<file path="config.mk">
export PLATFORM = ihp-sg13g2
export DESIGN_NAME = instr_encoder
export DESIGN_NICKNAME = d
export VERILOG_FILES = /design/src/rtl/instr_encoder.sv
export SDC_FILE = /design/constraint.sdc
export NUM_CORES = 1
export LEC_CHECK = 0
export BUFFER_PORTS_ARGS = -buffer_cell sg13g2_buf_2
export CAP_MARGIN = 5
export CELL_PAD_IN_SITES_DETAIL_PLACEMENT = 1
export CELL_PAD_IN_SITES_GLOBAL_PLACEMENT = 1
export CORE_AREA = 24 24 225 178
export CTS_CLUSTER_DIAMETER = 30
export DETAILED_ROUTE_END_ITERATION = 12
export DIE_AREA = 0 0 249 202
export GPL_TIMING_DRIVEN = 0
export PLACE_DENSITY = 0.92
export SLEW_MARGIN = 20
export SYNTH_ARGS = -nofsm -noshare
export SYNTH_HDL_FRONTEND = slang
export SYNTH_SLANG_ARGS = --single-unit
</file>
<file path="constraint.sdc">
create_clock -name clk -period 1.4 [get_ports clk]
set_input_delay 0.21 -clock clk [delete_from_list [all_inputs] [get_ports clk]]
set_output_delay 0.21 -clock clk [all_outputs]
set_load 0.03 [all_outputs]
</file>
<file path="src/rtl/instr_encoder.sv">
// Packs RV32 instruction field bundles into 32-bit words and streams them to
// instruction memory through a 2-entry FIFO, one load session per start pulse.
module instr_encoder #(
    parameter int COUNT_W = 16
) (
    input  logic               clk,
    input  logic               reset,
    input  logic               start,
    input  logic [31:0]        base_addr,
    input  logic               in_valid,
    output logic               in_ready,
    input  logic               in_last,
    input  logic [2:0]         fmt,
    input  logic [4:0]         rd,
    input  logic [4:0]         rs1,
    input  logic [4:0]         rs2,
    input  logic [11:0]        immed,
    input  logic [9:0]         func,
    input  logic [19:0]        joffset,
    output logic               imem_we,
    input  logic               imem_ready,
    output logic [31:0]        imem_addr,
    output logic [31:0]        imem_wdata,
    output logic               done,
    output logic               err_illegal,
    output logic [COUNT_W-1:0] instr_count
);
    typedef enum logic [1:0] {IDLE, RUN, DRAIN, DONE} state_t;

    localparam logic [6:0] OP_R = 7'b0110011;
    localparam logic [6:0] OP_I = 7'b0010011;
    localparam logic [6:0] OP_S = 7'b0100011;
    localparam logic [6:0] OP_B = 7'b1100011;
    localparam logic [6:0] OP_J = 7'b1101111;
    localparam logic [6:0] OP_L = 7'b0000011;

    state_t             state_q, state_d;
    logic [31:0]        slot0_q, slot0_d, slot1_q, slot1_d;
    logic               wr_ptr_q, wr_ptr_d, rd_ptr_q, rd_ptr_d;
    logic [1:0]         occ_q, occ_d;
    logic [31:0]        addr_q, addr_d;
    logic [COUNT_W-1:0] count_q, count_d;
    logic               err_q, err_d;

    logic [31:0] enc_word;
    logic        enc_legal;
    logic        accept, push, pop;
    logic [31:0] head;

    always_comb begin
        enc_word  = '0;
        enc_legal = 1'b1;
        case (fmt)
            3'd0: enc_word = {func[9:3], rs2, rs1, func[2:0], rd, OP_R};
            3'd1: enc_word = {immed, rs1, func[2:0], rd, OP_I};
            3'd2: enc_word = {immed[11:5], rs2, rs1, func[2:0], immed[4:0], OP_S};
            3'd3: enc_word = {immed[11], immed[9:4], rs2, rs1, func[2:0],
                              immed[3:0], immed[10], OP_B};
            3'd4: enc_word = {joffset[19], joffset[9:0], joffset[10],
                              joffset[18:11], rd, OP_J};
            3'd5: enc_word = {immed, rs1, func[2:0], rd, OP_L};
            default: enc_legal = 1'b0;
        endcase
    end

    // in_ready depends only on registered state so imem_ready never reaches it.
    assign in_ready    = (state_q == RUN) && (occ_q != 2'd2);
    assign imem_we     = ((state_q == RUN) || (state_q == DRAIN)) && (occ_q != 2'd0);
    assign head        = rd_ptr_q ? slot1_q : slot0_q;
    assign imem_wdata  = imem_we ? head : 32'd0;
    assign imem_addr   = addr_q;
    assign done        = (state_q == DONE);
    assign err_illegal = err_q;
    assign instr_count = count_q;

    assign accept = in_valid && in_ready;
    assign push   = accept && enc_legal;
    assign pop    = imem_we && imem_ready;

    always_comb begin
        state_d  = state_q;
        slot0_d  = slot0_q;
        slot1_d  = slot1_q;
        wr_ptr_d = wr_ptr_q;
        rd_ptr_d = rd_ptr_q;
        occ_d    = occ_q + {1'b0, push} - {1'b0, pop};
        addr_d   = addr_q;
        count_d  = count_q;
        err_d    = err_q;

        case (state_q)
            IDLE: begin
                if (start) begin
                    state_d = RUN;
                    addr_d  = {base_addr[31:2], 2'b00};
                    count_d = '0;
                    err_d   = 1'b0;
                end
            end
            RUN: begin
                if (accept && in_last) state_d = DRAIN;
            end
            DRAIN: begin
                if (occ_q == 2'd0) state_d = DONE;
            end
            DONE: state_d = IDLE;
            default: state_d = IDLE;
        endcase

        if (accept && !enc_legal) err_d = 1'b1;

        if (push) begin
            if (wr_ptr_q) slot1_d = enc_word;
            else          slot0_d = enc_word;
            wr_ptr_d = ~wr_ptr_q;
        end

        if (pop) begin
            rd_ptr_d = ~rd_ptr_q;
            addr_d   = addr_q + 32'd4;
            if (count_q != {COUNT_W{1'b1}}) count_d = count_q + COUNT_W'(1);
        end
    end

    always_ff @(posedge clk) begin
        if (reset) begin
            state_q  <= IDLE;
            slot0_q  <= '0;
            slot1_q  <= '0;
            wr_ptr_q <= 1'b0;
            rd_ptr_q <= 1'b0;
            occ_q    <= '0;
            addr_q   <= '0;
            count_q  <= '0;
            err_q    <= 1'b0;
        end else begin
            state_q  <= state_d;
            slot0_q  <= slot0_d;
            slot1_q  <= slot1_d;
            wr_ptr_q <= wr_ptr_d;
            rd_ptr_q <= rd_ptr_d;
            occ_q    <= occ_d;
            addr_q   <= addr_d;
            count_q  <= count_d;
            err_q    <= err_d;
        end
    end
endmodule

</file>
==> flow_summary.toml, run 1 <==
[status]
status = "complete, but fails checks"
violations = "fanout limit, setup timing"

[hold_path]
hp-class = "in2reg"
min_from = "base_addr[17]"
holdPathStages = 3

[detailed_routing]
viasPerCell = 6.89
vias = 9545
drtIter0Drc = 813
routedWlPerCell_um = 41.4
dr.pass1.iters = 7
ant_nets = 0
drc = 0
routed_wl_mm = 57.3

[timing]
setup_viol = 142
tightest_slew_ns = 0.449
drv_fanout = 1
drv_slew = 0
fin_crit_ns = 1.62
fin_ws_ns = -0.217
fin_skew_ns = 0.00942
hold_violations = 0
relSlewSlack = 0.821
rsz0062_at_grt = "yes"
max_freq_ghz = 0.618
post-route-period-util = 1.16

[setup_path]
critPathMaxFanout = 8
crit_path_start = "state_q[1]"
start_kind = "flop"
r2r_slack_ns = -0.21
worstSetupEndpointType = "primary output"
r2r-start = "state_q[1]"
crit_type = "reg2out"
crit_required_ns = 1.19
reg2reg_depth = 11
crit_arrival_ns = 1.41

[final_layout]
n_antenna_cell = 0
areaGrowthSynthToFinish_pct = 58.2
finalInstanceArea_um2 = 20200
fin_util = 0.667
finalNetCount = 1471
fill_cells = 1994
multi_input_area_um2 = 6910
drive_gt1_frac = 0.340
layout_common_cells = "buf_2 (182), tiehi (113), buf_8 (109), dfrbpq_1 (109), buf_1 (108)"
final_common_cell = "buf_2"
ff_latch_area_um2 = 5540

[pwr]
p_per_area_nw_per_um2 = 541
ir_worst_vdd_v = 0.0113
power_leakage_uw = 0.639

[global_routing]
grt_use_metal2 = 0.313
grt_max_degree = 17
grt_busiest_layer = "Metal2"
use_metal4 = 0.0134
use_metal3 = 0.191
grt_first_pass_wirelength_mm = 71.4
grt_pass1_vias = 8669
antenna_found_initial = 0
grtUsageTotal = 0.126
grt_overflow_total = 0

[synth]
yosys_warnings = 1
ys_ff_latch = 113
syn_inst = 895
synthTopCellsByArea = "dfrbpq_1 (43%), nor2_1 (7.9%), a21oi_1 (7.9%)"
ys_types = 36
yosys.area.top_type = "dfrbpq_1"
synth-main-ff-cell = "dfrbpq_1"
yosysSeqAreaShare = 0.433
avgSynthCellArea_um2 = 14.3
syn_area_um2 = 12800
synth_top_area_share = 0.433

[clock_network]
cts_tree = "built"
root_buffer = "buf_8"
cts_buffers = 49
path_clk_slew_ns = 0.03
cts_buffer_depth = 3
clk_latency_ns = 0.38
htreeDepth = 5
cts_sinks = 113

[floorplan]
core_um2 = 30300
initial_utilization = 0.421
fp.dieH_um = 202
dieArea_um2 = 50300
rows = 40
tap_cells = 0
die_w_um = 249
pin_count = 182

[placed_design]
dpl_cell_area_um2 = 15600
numPortBuffers = 175
dp_hpwl_mm = 33.4
globalplace.congestion = 0.534

[run]
maxCapViolations = 0
power breakdown:
part           switching, uW  internal (uW)
combinational            771            590
clock                   1540           3420
sequential              79.8           4530
synth_stat cells (4+ instances only):
cell and n:
nor2_1 139, dfrbpq_1 113, a21oi_1 111, nand2_1 86, buf_1 66, nor3_1 55
nor2b_1 44, o21ai_1 39, mux2_1 35, nand3_1 24, a22oi_1 22, nand2b_1 20
and2_1 18, inv_1 18, buf_2 17, nand4_1 15, a21o_1 9, nand3b_1 8
and4_1 7, a221oi_1 6, nor4_1 6, or2_1 5, or4_1 5, nor2_2 4
nor4_2 4
flip-flops by register name, summed over array words and instances (netlist names):
signal       flops
occ_q            2
wr_ptr_q         1
state_q          2
slot1_q         30
rd_ptr_q         1
err_illegal      1
imem_addr       30
instr_count     16
slot0_q         30
routing by layer:
| layer | routed length, um | part of all wire |
|---|---|---|
| Metal4 | 5690 | 0.099 |
| Metal5 | 100 | 0.0017 |
| Metal3 | 23200 | 0.41 |
| Metal2 | 28300 | 0.49 |
area by class of cell:
class,count,area share
Clock inverter,15,0.00404
Multi-Input combinational cell,673,0.342
Clock buffer,49,0.0744
Inverter,18,0.00484
Tie cell,115,0.0413
Sequential cell,113,0.274
Timing Repair Buffer,324,0.208
Buffer,79,0.0517
critical path, stage by stage, from the launching register on:
cell,delay [ns]
dfrbpq_2,0.20
xnor2_1,0.14
or2_2,0.19
buf_4,0.09
buf_8,0.08
buf_16,0.08
buf_16,0.08
nor2_2,0.08
buf_8,0.10
worst paths after layout:
check | to
worst min-delay path | imem_addr[17]
worst max-delay path | imem_wdata[20]
worst min register to register | slot0_q[30]
worst max register to register | imem_addr[23]
metrics by stage:
step	cells	hold slack, ns	power (uW)	worst slack (ns)	TNS, ns
after global routing	1386	0.0179	11200	-0.294	-24.51
after global placement	1183	0.285	5450	-0.362	-14.33
after detailed placement	1240	0.293	5520	-0.695	-39.65
after CTS	1340	0.00175	10500	-0.211	-7.44
after floorplan	1008	0.273	5130	-0.0935	-0.187
final	1386	0.0265	10900	-0.217	-16.43
cell families (layout without fill, tap and decap cells):
family                    count (synthesis)  in the layout  share of synthesized area
other                                     2            115                    0.00114
muxes                                    35             35                     0.0497
DFF                                     113            113                      0.433
and+or+nand+nor                         446            446                      0.302
xor gates and xnor gates                  5              5                    0.00568
AOI/OAI and AO/OA                       187            187                      0.141
buffers and inverters                   107            485                     0.0678
timing repair:
item,4_1_cts,5_1_grt
hold buffers,0,0
endpoints found under the setup margin,117,137
gates resized for setup,197,176
setup buffers,43,56
pin swaps,44,52
(Power assumes the default switching activity.)
==> inputs of run 2 (changes only) <==
==> config.mk (replaced) <==
export PLATFORM = ihp-sg13g2
export DESIGN_NAME = instr_encoder
export DESIGN_NICKNAME = d
export VERILOG_FILES = /design/src/rtl/instr_encoder.sv
export SDC_FILE = /design/constraint.sdc
export NUM_CORES = 1
export LEC_CHECK = 0
export CAP_MARGIN = 5
export CELL_PAD_IN_SITES_DETAIL_PLACEMENT = 1
export CELL_PAD_IN_SITES_GLOBAL_PLACEMENT = 1
export CORE_AREA = 24 24 220 174
export CTS_CLUSTER_SIZE = 6
export DETAILED_ROUTE_END_ITERATION = 12
export DIE_AREA = 0 0 244 198
export DONT_BUFFER_PORTS = 1
export GPL_TIMING_DRIVEN = 0
export PLACE_DENSITY = 0.86
export SLEW_MARGIN = 20
export SYNTH_ARGS = -nofsm -noshare
export SYNTH_HDL_FRONTEND = slang
export SYNTH_SLANG_ARGS = --single-unit
==> run 2 against run 1 <==
Effect of this change: setup slack improved by 0.0072 ns; combinational power fell by 21%; hold slack worse by 0.0086 ns; maximum frequency increased by 0.45%; the run still ends with fanout limit, setup timing unresolved; largest cell class unchanged; largest power group unchanged; sequential power rose by 2%; sequential share of layout area is 3.0 points higher; clock skew rose by 0.0096 ns.
==> flow_summary.toml, run 2 (same netlist as run 1, synthesis figures left out) <==
[clock_network]
cts_buffers = 49
cts_sinks = 113
clk_latency_ns = 0.38
root_buffer = "buf_8"
path_clk_slew_ns = 0.03
htreeDepth = 5
cts_buffer_depth = 3
cts_tree = "built"

[setup_path]
worstSetupEndpointType = "flop"
crit_required_ns = 1.63
reg2reg_depth = 14
crit_arrival_ns = 1.84
critPathMaxFanout = 8
crit_type = "reg2reg"
start_kind = "flop"

[pwr]
finalPower_uw = 10700
power_leakage_uw = 0.661
ir_worst_vdd_v = 0.0171
p_per_area_nw_per_um2 = 583

[timing]
drv_fanout = 1
rsz0062_at_grt = "yes"
hold_violations = 0
tightest_slew_ns = 0.382
drv_slew = 0
fin_crit_ns = 1.61
relSlewSlack = 0.848
max_freq_ghz = 0.621
fin_ws_ns = -0.210
fin_skew_ns = 0.0190
setup_viol = 127
post-route-period-util = 1.15

[final_layout]
fin_util = 0.638
layout_common_cells = "tiehi (113), buf_1 (106), nor2_1 (88)"
n_antenna_cell = 0
final_cells = 1218
drive_gt1_frac = 0.271
final_common_cell = "tiehi"
areaGrowthSynthToFinish_pct = 44.2
finalNetCount = 1303
fill_cells = 1865

[placed_design]
dp_slack_ns = -0.692
placed_cells = 1065
globalplace.congestion = 0.546
numPortBuffers = 0
dp_hpwl_mm = 31.4

[detailed_routing]
viasPerCell = 7.02
routedWlPerCell_um = 43.5
vias = 8546
dr.pass1.iters = 4
ant_nets = 0
drtIter0Drc = 804
drc = 0
routed_wl_mm = 53.0

[hold_path]
holdPathStages = 2
hp-class = "in2reg"

[status]
violations = "fanout limit, setup timing"
status = "complete, but fails checks"

[floorplan]
die_w_um = 244
pin_count = 182
tap_cells = 0
fp.dieH_um = 198
dieArea_um2 = 48300
initial_utilization = 0.443
core_um2 = 28900
rows = 39

[global_routing]
grt_pass1_vias = 8073
grt_max_degree = 17
grt_overflow_total = 0
antenna_found_initial = 0
grt_first_pass_wirelength_mm = 67.1
grtUsageTotal = 0.125

[run]
maxCapViolations = 0
-- run 2: worst paths after layout --
check | start | to | slack [ns]
setup / recovery | state_q[1] | slot1_q[19] | -0.21
setup reg to reg | state_q[1] | slot1_q[19] | -0.21
hold reg to reg | slot0_q[29] | slot0_q[29] | 0.30
hold / removal | base_addr[12] | imem_addr[12] | 0.02
-- run 2: stage by stage --
step / setup TNS (ns) / instance area (um2) / hold slack (ns)
after global routing: -22.09 / 18400 / -0.0249
after floorplan: -0.187 / 13600 / 0.273
after CTS: -5.53 / 17300 / 0.00226
after global placement: -15.98 / 13600 / 0.284
after detailed placement: -40.24 / 14000 / 0.291
final: -10.75 / 18400 / 0.0179
-- run 2: layout make-up --
cell class / count / area (um2) / area share
flip-flops and latches: 113 / 5600 / 0.304
inverters: 18 / 105 / 0.00571
repair buffers: 159 / 2270 / 0.123
clock inverters: 15 / 81.6 / 0.00443
multi-input cells: 673 / 6990 / 0.379
plain buffers: 76 / 1050 / 0.0568
clock buffers: 49 / 1500 / 0.0816
tie cells: 115 / 835 / 0.0453
-- run 2: repair_timing --
action | 4_1_cts | 5_1_grt
setup endpoints to repair | 106 | 136
hold endpoints to repair | 12 | 2
gates resized for setup | 229 | 125
pin swaps | 75 | 49
hold buffers | 12 | 2
setup buffers | 67 | 44
-- run 2: power by group --
| part | switching [uW] | internal, uW | total [uW] |
|---|---|---|---|
| combinational | 630 | 449 | 1080 |
| clock | 1540 | 3420 | 4960 |
| sequential | 147 | 4550 | 4690 |
-- run 2: critical path, stage by stage (launching register included) --
cell and delay (ns):
dfrbpq_2 0.19, buf_1 0.10, buf_1 0.08, nor2b_2 0.06
nand4_1 0.12, buf_2 0.14, buf_8 0.09, nor2_2 0.09
buf_2 0.12, buf_8 0.08, buf_16 0.07, buf_8 0.07
buf_16 0.07, nor2_1 0.06, nor3_2 0.12
-- run 2: routing by layer --
layer	track usage	wire length (um)
Metal5	0	14
Metal4	0.00917	4490
Metal3	0.200	22200
Metal2	0.304	26300
